The PDK used here is IHP SG13G2 with a modified .lib file: the timing, capacitance and power values were changed, while the .lef, .gds and wire RC files are unchanged. All results below are for the modified .lib, and differ from what the original PDK gives.

==> config.mk <==
export PLATFORM = ihp-sg13g2
export DESIGN_NAME = spi_reg_if
export DESIGN_NICKNAME = d
export VERILOG_FILES = /design/src/rtl/spi_reg_pkg.sv /design/src/rtl/spi_sync_edge.sv /design/src/rtl/spi_reg_if.sv
export SDC_FILE = /design/constraint.sdc
export NUM_CORES = 1
export LEC_CHECK = 0
export ABC_AREA = 1
export BUFFER_PORTS_ARGS = -buffer_cell sg13g2_buf_2
export CORE_ASPECT_RATIO = 1.25
export CORE_MARGIN = 20
export CORE_UTILIZATION = 40
export DETAILED_ROUTE_END_ITERATION = 10
export LIB_FILES = /design/modified/sg13g2_stdcell_typ_1p20V_25C.lib
export PLACE_DENSITY = 0.68
export SLEW_MARGIN = 20
export SYNTH_ARGS = -nofsm -noshare
export SYNTH_HDL_FRONTEND = slang
export SYNTH_SLANG_ARGS = --single-unit
==> constraint.sdc <==
create_clock -name clk -period 5 [get_ports clk]
set_input_delay 0.75 -clock clk [delete_from_list [all_inputs] [get_ports clk]]
set_output_delay 0.75 -clock clk [all_outputs]
set_load 0.02 [all_outputs]
==> src/rtl/spi_reg_pkg.sv <==
// Shared types and widths for the SPI register front end.
// The SPI_ADDR_AUTO_INC_EN build option is handled in spi_reg_if.sv, not here.
package spi_reg_pkg;

  localparam int CMD_RW_BIT = 7;
  localparam int ADDR_W     = 7;
  localparam int DATA_W     = 8;

  typedef enum logic [1:0] {
    IDLE = 2'd0,
    CMD  = 2'd1,
    DATA = 2'd2,
    HOLD = 2'd3
  } state_t;

endpackage

==> src/rtl/spi_sync_edge.sv <==
// Multi-flop synchronizer for one asynchronous input, with rise/fall pulses
// derived from the synchronized level. Pulses are one clk wide.
module spi_sync_edge #(
  parameter int SYNC_STAGES = 2
) (
  input  logic clk,
  input  logic reset,
  input  logic i_din,
  output logic o_level,
  output logic o_rise,
  output logic o_fall
);

  logic [SYNC_STAGES-1:0] r_sync;
  logic                   r_prev;

  always_ff @(posedge clk or posedge reset) begin
    if (reset) begin
      r_sync <= '0;
      r_prev <= 1'b0;
    end else begin
      r_sync <= {r_sync[SYNC_STAGES-2:0], i_din};
      r_prev <= r_sync[SYNC_STAGES-1];
    end
  end

  assign o_level = r_sync[SYNC_STAGES-1];
  assign o_rise  = r_sync[SYNC_STAGES-1] & ~r_prev;
  assign o_fall  = ~r_sync[SYNC_STAGES-1] & r_prev;

endmodule

==> src/rtl/spi_reg_if.sv <==
// SPI mode-0 slave that turns command/data frames into per-register strobes.
// Optional macro SPI_ADDR_AUTO_INC_EN enables burst transfers with address auto-increment.
module spi_reg_if
  import spi_reg_pkg::*;
#(
  parameter int NUM_REGS    = 8,
  parameter int SYNC_STAGES = 2
) (
  input  logic                clk,
  input  logic                reset,
  input  logic                sck,
  input  logic                cs_n,
  input  logic                mosi,
  output logic                miso,
  output logic [NUM_REGS-1:0] wr_en,
  output logic [NUM_REGS-1:0] rd_en,
  output logic [DATA_W-1:0]   wr_data,
  input  logic [DATA_W-1:0]   rd_data
);

  logic w_sck_level, w_sck_rise, w_sck_fall;
  logic w_cs_high, w_cs_rise, w_cs_fall;
  logic w_mosi, w_mosi_rise, w_mosi_fall;
  logic w_unused;

  spi_sync_edge #(.SYNC_STAGES(SYNC_STAGES)) u_sync_sck (
    .clk(clk), .reset(reset), .i_din(sck),
    .o_level(w_sck_level), .o_rise(w_sck_rise), .o_fall(w_sck_fall)
  );

  spi_sync_edge #(.SYNC_STAGES(SYNC_STAGES)) u_sync_cs (
    .clk(clk), .reset(reset), .i_din(cs_n),
    .o_level(w_cs_high), .o_rise(w_cs_rise), .o_fall(w_cs_fall)
  );

  spi_sync_edge #(.SYNC_STAGES(SYNC_STAGES)) u_sync_mosi (
    .clk(clk), .reset(reset), .i_din(mosi),
    .o_level(w_mosi), .o_rise(w_mosi_rise), .o_fall(w_mosi_fall)
  );

  assign w_unused = ^{w_sck_level, w_cs_rise, w_mosi_rise, w_mosi_fall};

  state_t              r_state;
  logic [2:0]          r_bit_cnt;
  logic [DATA_W-1:0]   r_rx;
  logic [DATA_W-1:0]   r_tx;
  logic [ADDR_W-1:0]   r_addr;
  logic                r_rw;
  logic                r_cap;

  logic [DATA_W-1:0]   w_rx_next;
  logic [ADDR_W-1:0]   w_cmd_addr;
  logic                w_cmd_rw;
  logic [ADDR_W-1:0]   w_next_addr;
  logic [ADDR_W-1:0]   w_strobe_addr;
  logic [NUM_REGS-1:0] w_dec;
  logic [DATA_W-1:0]   w_rd_sample;

  assign w_rx_next   = {r_rx[DATA_W-2:0], w_mosi};
  assign w_cmd_addr  = w_rx_next[ADDR_W-1:0];
  assign w_cmd_rw    = w_rx_next[CMD_RW_BIT];
  assign w_next_addr = r_addr + ADDR_W'(1);
  assign w_rd_sample = (|rd_en) ? rd_data : '0;

  // In a burst read the strobe targets the register of the byte about to be shifted out.
`ifdef SPI_ADDR_AUTO_INC_EN
  assign w_strobe_addr = (r_state == CMD) ? w_cmd_addr : (r_rw ? w_next_addr : r_addr);
`else
  assign w_strobe_addr = (r_state == CMD) ? w_cmd_addr : r_addr;
`endif

  // Out-of-range addresses decode to all zeros, which suppresses every strobe.
  genvar gi;
  generate
    for (gi = 0; gi < NUM_REGS; gi++) begin : g_dec
      assign w_dec[gi] = (w_strobe_addr == ADDR_W'(gi));
    end
  endgenerate

  always_ff @(posedge clk or posedge reset) begin
    if (reset) begin
      r_state   <= IDLE;
      r_bit_cnt <= '0;
      r_rx      <= '0;
      r_tx      <= '0;
      r_addr    <= '0;
      r_rw      <= 1'b0;
      r_cap     <= 1'b0;
      miso      <= 1'b0;
      wr_en     <= '0;
      rd_en     <= '0;
      wr_data   <= '0;
    end else begin
      wr_en <= '0;
      rd_en <= '0;
      if (w_cs_high) begin
        r_state   <= IDLE;
        r_bit_cnt <= '0;
        r_tx      <= '0;
        r_cap     <= 1'b0;
        miso      <= 1'b0;
      end else begin
        case (r_state)
          IDLE: begin
            if (w_cs_fall) begin
              r_state   <= CMD;
              r_bit_cnt <= '0;
              r_rx      <= '0;
            end
          end
          CMD: begin
            if (w_sck_rise) begin
              r_rx      <= w_rx_next;
              r_bit_cnt <= r_bit_cnt + 3'd1;
              if (r_bit_cnt == 3'd7) begin
                r_addr  <= w_cmd_addr;
                r_rw    <= w_cmd_rw;
                r_state <= DATA;
                if (w_cmd_rw) begin
                  rd_en <= w_dec;
                  r_cap <= 1'b1;
                end
              end
            end
          end
          DATA: begin
            if (r_cap) begin
              r_cap <= 1'b0;
              r_tx  <= w_rd_sample;
              miso  <= w_rd_sample[DATA_W-1];
            end else if (w_sck_fall && r_bit_cnt != 3'd0) begin
              // The fall right after a byte boundary keeps bit 7 on the line.
              r_tx <= {r_tx[DATA_W-2:0], 1'b0};
              miso <= r_tx[DATA_W-2];
            end
            if (w_sck_rise) begin
              r_rx      <= w_rx_next;
              r_bit_cnt <= r_bit_cnt + 3'd1;
              if (r_bit_cnt == 3'd7) begin
                if (!r_rw) begin
                  wr_en <= w_dec;
                  if (|w_dec) wr_data <= w_rx_next;
                end
`ifdef SPI_ADDR_AUTO_INC_EN
                if (r_rw) begin
                  rd_en <= w_dec;
                  r_cap <= 1'b1;
                end
                r_addr <= w_next_addr;
`else
                r_state <= HOLD;
`endif
              end
            end
          end
          HOLD: begin
          end
          default: r_state <= IDLE;
        endcase
      end
    end
  end

endmodule

==> ihp-sg13g2_excerpts/config.mk <==
# Excerpt of ihp-sg13g2/config.mk
# The design's config.mk overrides what is set with ?=.
export DONT_USE_CELLS += \
sg13g2_lgcp_1 \
sg13g2_sighold \
sg13g2_slgcp_1 \
sg13g2_dfrbp_2
export IO_PLACER_V ?= Metal2
export IO_PLACER_H ?= Metal3
export MIN_ROUTING_LAYER    ?= Metal2
export MAX_ROUTING_LAYER    ?= Metal5
==> ihp-sg13g2_excerpts/tech.lef <==
# Excerpt of ihp-sg13g2/lef/sg13g2_tech.lef
LAYER Metal2
  TYPE ROUTING ;
  DIRECTION VERTICAL ;
  PITCH 0.48 ;
  WIDTH 0.20 ;
END Metal2
LAYER Metal3
  TYPE ROUTING ;
  DIRECTION HORIZONTAL ;
  PITCH 0.42 ;
  WIDTH 0.20 ;
END Metal3
LAYER Metal4
  TYPE ROUTING ;
  DIRECTION VERTICAL ;
  PITCH 0.48 ;
  WIDTH 0.20 ;
END Metal4
LAYER Metal5
  TYPE ROUTING ;
  DIRECTION HORIZONTAL ;
  PITCH 0.42 ;
  WIDTH 0.20 ;
END Metal5
# Excerpt of ihp-sg13g2/lef/sg13g2_stdcell.lef
SITE CoreSite
  CLASS CORE ;
  SIZE 0.48 BY 3.78 ;
END CoreSite
==> ihp-sg13g2_excerpts/setRC.tcl <==
# Excerpt of ihp-sg13g2/setRC.tcl
# Resistance in kohm and capacitance in pF, per um of wire. Final timing uses extracted values instead.
set_layer_rc -layer Metal2 -resistance 2.53519E-03 -capacitance 1.69121E-04
set_layer_rc -layer Metal3 -resistance 1.54329E-03 -capacitance 1.82832E-04
set_layer_rc -layer Metal4 -resistance 6.31424E-04 -capacitance 1.66454E-04
set_layer_rc -layer Metal5 -resistance 6.84051E-04 -capacitance 8.57431E-05
set_wire_rc -signal -resistance 2.07259E-03 -capacitance 1.73072E-04
set_wire_rc -clock -resistance 2.48603E-03 -capacitance 1.44812E-04
==> ihp-sg13g2_excerpts/modified/cells.lib <==
/* modified .lib: these are not the original PDK's values */
/* Excerpt of the modified library that the flow read. Cells: for some kinds of gate, the type with
   the most total area after synthesis. Some cells of the worst setup path after synthesis are
   included. Delay tables are given for some arcs of that path, cut to the rows and columns near its
   slews and loads. The other tables are samples, cut to their first index points. Other cells,
   attributes and tables are omitted. */
/* /design/modified/sg13g2_stdcell_typ_1p20V_25C.lib (modified) */
library (sg13g2_stdcell_typ_1p20V_25C) {
  delay_model : table_lookup;
  capacitive_load_unit (1,pf);
  leakage_power_unit : "1pW";
  time_unit : "1ns";
  voltage_unit : "1V";
  nom_voltage : 1.2;
  power_lut_template (POWER_7x7ds1) {
    variable_1 : input_transition_time;
    variable_2 : total_output_net_capacitance;
  }
  lu_table_template (TIMING_DELAY_7x7ds1) {
    variable_1 : input_net_transition;
    variable_2 : total_output_net_capacitance;
  }
  power_lut_template (passive_POWER_7x1ds1) {
    variable_1 : input_transition_time;
  }
  cell (sg13g2_a21oi_1) {
    area : 9.072;
    cell_leakage_power : 230.099;
    pin (Y) {
      direction : "output";
      function : "!((A1*A2)+B1)";
      timing () {
        related_pin : "A1";
        timing_sense : negative_unate;
        timing_type : combinational;
        cell_rise (TIMING_DELAY_7x7ds1) {
          index_1 ("0.0186, 0.0966");
          index_2 ("0.001, 0.0234");
          values ( \
            "0.064267, 0.244823", \
            "0.0995275, 0.289292" \
          );
        }
      }
    }
    pin (A1) {
      direction : "input";
      capacitance : 0.00355643;
    }
    pin (A2) {
      direction : "input";
      capacitance : 0.0035984;
    }
    pin (B1) {
      direction : "input";
      capacitance : 0.00339638;
    }
  }
  cell (sg13g2_buf_4) {
    area : 14.5152;
    cell_leakage_power : 384.584;
    pin (X) {
      direction : "output";
      function : "A";
      timing () {
        related_pin : "A";
        timing_sense : positive_unate;
        timing_type : combinational;
        cell_rise (TIMING_DELAY_7x7ds1) {
          index_1 ("0.0186, 0.0966, 0.174");
          index_2 ("0.001, 0.0936");
          values ( \
            "0.0637764, 0.131825", \
            "0.101306, 0.170419", \
            "0.127862, 0.199201" \
          );
        }
      }
    }
    pin (A) {
      direction : "input";
      capacitance : 0.00418343;
    }
  }
  cell (sg13g2_dfrbpq_1) {
    area : 48.9888;
    cell_leakage_power : 602.409;
    pin (Q) {
      direction : "output";
      function : "IQ";
      timing () {
        related_pin : "CLK";
        timing_sense : non_unate;
        timing_type : rising_edge;
        cell_rise (TIMING_DELAY_7x7ds1) {
          index_1 ("0.0186, 0.0966");
          index_2 ("0.001, 0.0234");
          values ( \
            "0.117234, 0.166167", \
            "0.145412, 0.194776" \
          );
        }
      }
    }
    pin (CLK) {
      direction : "input";
      capacitance : 0.00271429;
      internal_power () {
        rise_power (passive_POWER_7x1ds1) {
          index_1 ("0.0186, 0.0966, 0.174");
          values ( \
            "0.0113782, 0.0109803, 0.0110075" \
          );
        }
      }
    }
    pin (D) {
      direction : "input";
      capacitance : 0.00139123;
    }
    pin (RESET_B) {
      direction : "input";
      capacitance : 0.00498493;
    }
    ff (IQ,IQN) {
      clear : "RESET_B'";
      clocked_on : "CLK";
      next_state : "D";
    }
  }
  cell (sg13g2_inv_1) {
    area : 5.4432;
    cell_leakage_power : 115.926;
    pin (Y) {
      direction : "output";
      function : "!(A)";
      timing () {
        related_pin : "A";
        timing_sense : negative_unate;
        timing_type : combinational;
        cell_fall (TIMING_DELAY_7x7ds1) {
          index_1 ("0.0186, 0.0966");
          index_2 ("0.001, 0.0234, 0.039");
          values ( \
            "0.0268431, 0.0974001, 0.143921", \
            "0.0535737, 0.159098, 0.209901" \
          );
        }
      }
    }
    pin (A) {
      direction : "input";
      capacitance : 0.00381371;
    }
  }
  cell (sg13g2_nand2_1) {
    area : 7.2576;
    cell_leakage_power : 159.241;
    pin (Y) {
      direction : "output";
      function : "!(A*B)";
      timing () {
        related_pin : "A";
        timing_sense : negative_unate;
        timing_type : combinational;
        cell_rise (TIMING_DELAY_7x7ds1) {
          index_1 ("0.0186, 0.0966");
          index_2 ("0.001, 0.0234, 0.039");
          values ( \
            "0.0220365, 0.0842545, 0.126193", \
            "0.0423944, 0.125628, 0.169062" \
          );
        }
      }
      internal_power () {
        related_pin : "B";
        rise_power (POWER_7x7ds1) {
          index_1 ("0.0186, 0.0966, 0.174");
          index_2 ("0.001, 0.0234, 0.039");
          values ( \
            "0.00147698, 0.00158869, 0.00157", \
            "0.00136147, 0.00148561, 0.00148955", \
            "0.00144956, 0.00143892, 0.00146702" \
          );
        }
      }
    }
    pin (A) {
      direction : "input";
      capacitance : 0.00256848;
    }
    pin (B) {
      direction : "input";
      capacitance : 0.00265053;
    }
  }
  cell (sg13g2_nor2_1) {
    area : 7.2576;
    pin (Y) {
      direction : "output";
      function : "!(A+B)";
      timing () {
        related_pin : "A";
        timing_sense : negative_unate;
        timing_type : combinational;
        cell_fall (TIMING_DELAY_7x7ds1) {
          index_1 ("0.0186, 0.0966");
          index_2 ("0.001, 0.0234");
          values ( \
            "0.0228838, 0.0697601", \
            "0.0468074, 0.112155" \
          );
        }
      }
    }
    pin (A) {
      direction : "input";
      capacitance : 0.00328393;
    }
    pin (B) {
      direction : "input";
      capacitance : 0.00315258;
    }
  }
  cell (sg13g2_nor2b_1) {
    area : 9.072;
    pin (Y) {
      direction : "output";
      function : "!(A+!B_N)";
      timing () {
        related_pin : "A";
        timing_sense : negative_unate;
        timing_type : combinational;
        cell_rise (TIMING_DELAY_7x7ds1) {
          index_1 ("0.0186, 0.0966");
          index_2 ("0.001, 0.0234, 0.039");
          values ( \
            "0.032143, 0.15296, 0.235013", \
            "0.0530112, 0.185058, 0.267215" \
          );
        }
      }
    }
    pin (A) {
      direction : "input";
      capacitance : 0.00315736;
    }
    pin (B_N) {
      direction : "input";
      capacitance : 0.0024472;
    }
  }
  cell (sg13g2_nor3_1) {
    area : 9.072;
    cell_leakage_power : 115.052;
    pin (Y) {
      direction : "output";
      function : "!(A+B+C)";
      timing () {
        related_pin : "A";
        timing_sense : negative_unate;
        timing_type : combinational;
        cell_rise (TIMING_DELAY_7x7ds1) {
          index_1 ("0.0186, 0.0966, 0.174");
          index_2 ("0.001, 0.0234");
          values ( \
            "0.0698576, 0.250798", \
            "0.0931294, 0.275715", \
            "0.107263, 0.295462" \
          );
        }
      }
      internal_power () {
        related_pin : "C";
        rise_power (POWER_7x7ds1) {
          index_1 ("0.0186, 0.0966");
          index_2 ("0.001, 0.0234");
          values ( \
            "0.00370559, 0.0041132", \
            "0.00353719, 0.00384558" \
          );
        }
      }
    }
    pin (A) {
      direction : "input";
      capacitance : 0.00325186;
    }
    pin (B) {
      direction : "input";
      capacitance : 0.00326404;
    }
    pin (C) {
      direction : "input";
      capacitance : 0.00313066;
    }
  }
  cell (sg13g2_o21ai_1) {
    area : 9.072;
    cell_leakage_power : 234.284;
    pin (Y) {
      direction : "output";
      function : "!((A1+A2)*B1)";
      timing () {
        related_pin : "A1";
        timing_sense : negative_unate;
        timing_type : combinational;
        cell_rise (TIMING_DELAY_7x7ds1) {
          index_1 ("0.0186, 0.0966, 0.174");
          index_2 ("0.001, 0.0234, 0.039");
          values ( \
            "0.0554784, 0.18561, 0.274717", \
            "0.0791391, 0.212507, 0.301848", \
            "0.0945237, 0.235525, 0.325193" \
          );
        }
      }
    }
    pin (A1) {
      direction : "input";
      capacitance : 0.00357384;
    }
    pin (A2) {
      direction : "input";
      capacitance : 0.00354104;
    }
    pin (B1) {
      direction : "input";
      capacitance : 0.00340221;
    }
  }
  cell (sg13g2_xnor2_1) {
    area : 14.5152;
    cell_leakage_power : 319.418;
    pin (Y) {
      direction : "output";
      function : "!(A^B)";
      timing () {
        related_pin : "A";
        timing_sense : non_unate;
        timing_type : combinational;
        cell_rise (TIMING_DELAY_7x7ds1) {
          index_1 ("0.0186, 0.0966");
          index_2 ("0.001, 0.0234, 0.039");
          values ( \
            "0.0402531, 0.137947, 0.204497", \
            "0.060634, 0.161751, 0.22857" \
          );
        }
      }
    }
    pin (A) {
      direction : "input";
      capacitance : 0.00489096;
    }
    pin (B) {
      direction : "input";
      capacitance : 0.00442683;
    }
  }
}
(results with the modified .lib)
### After elaboration in Yosys (flattened, before gate mapping)

Index checks and enable logic that the tools add are counted.

| word-level totals | value |
|---|---|
| register bits | 61 |
| output and inout port bits | 25 |

| cells by class | value |
|---|---|
| add/subtract/negate cells | 1 |
| eq/ne operators | 19 |
| muxes and demuxes | 39 |
| bitwise operators | 7 |
| reduce and logical (&&, ||, !) cells | 20 |

Operators with widths:

| cell | count |
|---|---|
| $mux W8 | 11 |
| $mux W7 | 7 |
| $eq A7 B3 Y1 const B | 4 |
| $reduce_or A8 Y1 | 2 |
| $ne A3 B1 Y1 const B | 5 |
| $eq A7 B2 Y1 const B | 2 |
| $pmux W7 S2 | 1 |
| $mux W2 | 6 |
| $reduce_and A4 Y1 | 3 |
| $reduce_and A6 Y1 | 2 |
| $reduce_bool A3 Y1 | 4 |
| $mux W3 | 3 |
| $mux W1 | 8 |
| $eq A7 B1 Y1 const B | 1 |
| $logic_not A7 Y1 | 1 |
| $ne A3 B2 Y1 const B | 2 |
| $pmux W2 S3 | 1 |
| $pmux W3 S2 | 1 |
| $ne A2 B1 Y1 const B | 2 |
| $not A1 Y1 | 4 |
| $reduce_bool A2 Y1 | 2 |
| $reduce_bool A4 Y1 | 1 |
| $add A3 B1 Y3 const B | 1 |
| $and A1 B1 Y1 | 3 |
| other kinds (9) | 9 |

### Depth between registers and ports, before layout

| depth | value |
|---|---|
| depth in word-level cells | 8 |
| depth in mapped cells | 8 |
| mapped depth without buffers | 7 |

### Hierarchy

Synthesis repeated with hierarchy kept, for this count alone.

| unflattened totals | value |
|---|---|
| cells, all modules | 315 |
| area, all modules | 5142.0 sq um |

Modules (own cells, without submodules):

| module | times used | cells each | area an instance (sq um) | sequential area each (sq um) |
|---|---|---|---|---|
| spi_reg_if | 1 | 291 | 4575.9 | 2596.4 |
| spi_sync_edge | 3 | 8 | 188.7 | 147.0 |

### Worst setup path before layout

OpenSTA, ideal clock, no wires.

| timing | value |
|---|---|
| path type | input to register |
| from | input port rd_data[7] |
| to | register miso |
| arrival | 0.952 ns |
| data required time | 4.911 ns |
| slack | 3.959 ns |
| stages on the path | 4 |
| cell sequence | inv_1 > nor3_1 > nor2_1 > nor2b_1 |

| on the way | value |
|---|---|
| longest elaborated chain between the ends | 4 |

Ends and longest elaborated chain:

| what | line | source |
|---|---|---|
| start: declaration | spi_reg_if.sv:18 | `input logic [DATA_W-1:0] rd_data` |
| $mux W8 | spi_reg_if.sv:63 | `assign w_rd_sample = (\|rd_en) ? rd_data : '0;` |
| $mux W1 | spi_reg_if.sv:127 | `if (r_cap) begin` |
| $mux W1 | spi_reg_if.sv:103 | `case (r_state)` |
| $mux W1 | spi_reg_if.sv:96 | `if (w_cs_high) begin` |
| end signal: assignment | spi_reg_if.sv:130 | `miso <= w_rd_sample[DATA_W-1];` |
| end signal: assignment | spi_reg_if.sv:134 | `miso <= r_tx[DATA_W-2];` |
| end: declaration | spi_reg_if.sv:14 | `output logic miso,` |

Every way passes these cells. The select of a mux whose other input is x is not followed.
A chain may end at the register's enable or synchronous reset.

### Use of the excerpt's cells after synthesis

Cells by type:

| cell type | count | area of all instances (sq um) |
|---|---|---|
| dfrbpq_1 | 61 | 2988.3 |
| nand2_1 | 82 | 595.1 |
| nor3_1 | 24 | 217.7 |
| nor2_1 | 23 | 166.9 |
| o21ai_1 | 16 | 145.2 |
| inv_1 | 18 | 98.0 |
| nor2b_1 | 8 | 72.6 |
| buf_4 | 2 | 29.0 |
| xnor2_1 | 2 | 29.0 |
| a21oi_1 | 1 | 9.1 |
| other types (9) | 60 | 595.1 |
| all cells | 297 | 4946.1 |

### Slew, load and delay along the worst setup path after synthesis

OpenSTA, ideal clock, no wires.

| launch | value |
|---|---|
| path type | input to register |
| input arrival | 0.7500 ns |

Arc by arc:

| cell type | arc | transitions | input transition (ns) | output load (pF) | cell delay (ns) |
|---|---|---|---|---|---|
| inv_1 | A to Y | rise to fall | 0.0000 | 0.0033 | 0.0268 |
| nor3_1 | A to Y | fall to rise | 0.0182 | 0.0032 | 0.0880 |
| nor2_1 | A to Y | rise to fall | 0.0864 | 0.0031 | 0.0495 |
| nor2b_1 | A to Y | fall to rise | 0.0308 | 0.0014 | 0.0375 |

| end of the path | value |
|---|---|
| arrival | 0.9518 ns |
| data required time | 4.9108 ns |
| slack | 3.9590 ns |

(results with the modified .lib)
==> results_dict.tcl <==
set metrics [dict create \
    status "finished, violations left" \
    failed_checks "fanout limit" \
    clk_path_buf_depth 2 \
    synthTopCellsByArea "dfrbpq_1 60%, nand2_1 12%, nand3_1 4.4%" \
    portBuffers 37 \
    wl_metal3_um 3010 \
    tns_ns 0 \
    routed_via_density 5.49 \
    cp_common_cell "buf_1" \
    grt_max_degree 17 \
    synthFlopType "dfrbpq_1" \
    switching_share_pct 17.3 \
    ys_seq_elements 61 \
    drive_gt1_share_pct 21.5 \
    switching_power_mw 0.224 \
    cts.clk_slew.worst_paths_ns 0.03 \
    nNetsFinal 379 \
    wl_metal2_um 4500 \
    finClkSkew_ns 0.00626 \
    crit_buf_inv 6 \
    cts-htree-levels 4 \
    synth_cells 297 \
    start_util_pct 41.4 \
    cts_setup_buffers 0 \
    relSlewSlack_pct 87.5 \
    drt-initial-drc-count 82 \
    antenna_cells 0 \
    combinationalPowerShare_pct 8.6 \
    slew_violations 0 \
    via_count 2013 \
    grt_pass1_wl_um 12700 \
    postSynthNetCount 310 \
    fmax_ghz 0.653 \
    antenna_violating_nets_post_route 0 \
    p_clk_share_pct 35.1 \
    worstSkewPairLatency_ns 0.30 \
    well_tap_count 0 \
    critPathMaxFanout 8 \
    rsz0062_at_grt "no" \
    dieHeight_um 164 \
    core_mm2 0.0120 \
    gp_congestion 0.475 \
    die_x_um 139 \
    drt-total-wl_um 7740 \
    worst_slack_ns 3.47 \
    worst_setup_path_end_kind "asynchronous set/reset pin" \
    hold_ws_ns 0.142 \
    fin_util_pct 48.2 \
    worst_pin_slew_ns 0.314 \
    cts-buffers-inserted 17 \
    synth.distinct_cells 19 \
    max-vdd-ir-drop_uv 1440 \
    cts_hold_buf 0 \
    intPower_mw 1.07 \
    arrival_ns 1.70 \
    die-area_mm2 0.0229 \
    dp_hpwl_um 5840 \
    cts_tree "done" \
    metal4WireLength_um 234 \
    cp_cell_sequence "buf_2, inv_1, buf_1, buf_1, buf_1, buf_1" \
    fillers 718 \
    drv_fanout 1 \
    drc 0 \
    overflow 0 \
    power_frac_seq_pct 56.3 \
    critPathTopFamily "buffers and inverters" \
    final_cell_mix "82 x nand2_1, 61 x dfrbpq_1, 40 x buf_2, 24 x nand3_1, 24 x nor3_1" \
    yosysTopAreaCell "dfrbpq_1" \
    power_density_mw_per_mm2 225 \
    antenna_found_initial 0 \
    dr.pass1.iters 4 \
    fin_crit_sh_pct 30.6 \
    cap_violations 0 \
    worst-r2r-setup-slack_ns 3.88 \
    setup-violations-final 0 \
    final_common_cell "nand2_1" \
    pre_cts_slack_ns 3.16 \
    crit_type "in2async" \
    ys_seq_area_share_pct 60.4 \
    required_ns 5.17 \
    crit_path_max_incr_delay_ns 0.22 \
    grt_pass1_vias 2038 \
    critPathSlowestCell "buf_1" \
    clkSinkCount 61 \
    fp-row-count 32 \
    track_usage_pct 5.02 \
    hold_class "reg2reg" \
    cts-resized-gates 0 \
    worstSetupStartpointType "primary input" \
    syn_area_per_cell_um2 16.7 \
    synth_top_area_share_pct 60.4 \
    wl_per_cell_um 21.1 \
    hold_viol 0 \
    area_delta_synth_final_pct 16.5 \
    synth-warning-count 1 \
    root_buffer "buf_4" \
    syn-cell-area_mm2 0.00495 \
    total_leakage_power_nw 781 \
    fin_crit_ns 1.53 \
    pin_count 38 \
]
==> power groups by stage <==
stage                     Sequential, mW  Clock [mW]  Combinational, mW
after floorplan                    0.732           0             0.0908
after global placement             0.734           0              0.108
after detailed placement           0.735           0              0.111
after CTS                          0.729       0.464              0.112
after global routing               0.731       0.482              0.126
final                              0.728       0.454              0.112
==> metal layers <==
metal	vias up	track usage (%)	share of wire, %
Metal5	-	0	0
Metal4	0	0	3.0
Metal3	28	6.85	39
Metal2	853	14.3	58
Metal1	1132	-	-
==> cell usage after synthesis (5+ instances only) <==
| cell type | number |
|---|---|
| o21ai_1 | 16 |
| nand2b_1 | 11 |
| dfrbpq_1 | 61 |
| nand2_2 | 9 |
| inv_4 | 5 |
| nor3_1 | 24 |
| nor2_2 | 6 |
| inv_1 | 18 |
| nor2b_1 | 8 |
| nand3_1 | 24 |
| nand2_1 | 82 |
| nor2_1 | 23 |
==> final timing paths <==
check                                            from                    end  cells after the start
worst max-delay path                            reset             wr_data[5]                      6
worst min-delay path            u_sync_mosi.r_sync[0]  u_sync_mosi.r_sync[1]                      0
worst max register to register             r_state[1]             wr_data[4]                      9
worst min register to register  u_sync_mosi.r_sync[0]  u_sync_mosi.r_sync[1]                      0
max in group clk                             rd_en[5]               rd_en[5]                      1
min in group asynchronous                       reset               rd_en[4]                      2
==> area by class of cell <==
| class | instances | area, um2 | area share, % |
|---|---|---|---|
| multi-input cells | 207 | 1730 | 30.0 |
| inverters | 24 | 160 | 2.77 |
| flip-flops and latches | 61 | 2990 | 51.8 |
| repair buffers | 55 | 466 | 8.09 |
| clock buffers | 20 | 419 | 7.27 |
==> registers in the layout, indices dropped and copies added, names as in the netlist <==
name,count
rd_en,8
wr_data,8
wr_en,8
r_addr,7
r_rx,7
r_tx,7
r_bit_cnt,3
r_state,2
u_sync_cs.r_sync,2
u_sync_mosi.r_sync,2
u_sync_sck.r_sync,2
miso,1
r_cap,1
r_rw,1
u_sync_cs.r_prev,1
u_sync_sck.r_prev,1
==> stage by stage <==
step | area [um2] | power (mW) | instances
after floorplan | 4950 | 0.823 | 297
after global placement | 5350 | 0.842 | 347
after detailed placement | 5350 | 0.846 | 347
after CTS | 5760 | 1.30 | 367
after global routing | 5760 | 1.34 | 367
final | 5760 | 1.29 | 367
==> cell families (layout without fill, tap and decap cells) <==
kind of cell / after synthesis / count (layout) / synth area share [%]
AND/OR/NAND/NOR: 188 / 188 / 31.3
flip-flops: 61 / 61 / 60.4
buffers and inverters: 29 / 99 / 4.59
AO/OA/AOI/OAI: 17 / 17 / 3.12
XOR/XNOR: 2 / 2 / 0.587
==> worst reg2reg max path, stage by stage (launching register included) <==
cell and delay, ns:
dfrbpq_1 0.21, inv_4 0.07, nand2_2 0.04, buf_1 0.15, nand3_1 0.12, nand2_2 0.07, buf_1 0.14, nand2_2 0.14
nand2_1 0.06, nand2_1 0.04
(Power assumes the default switching activity.)
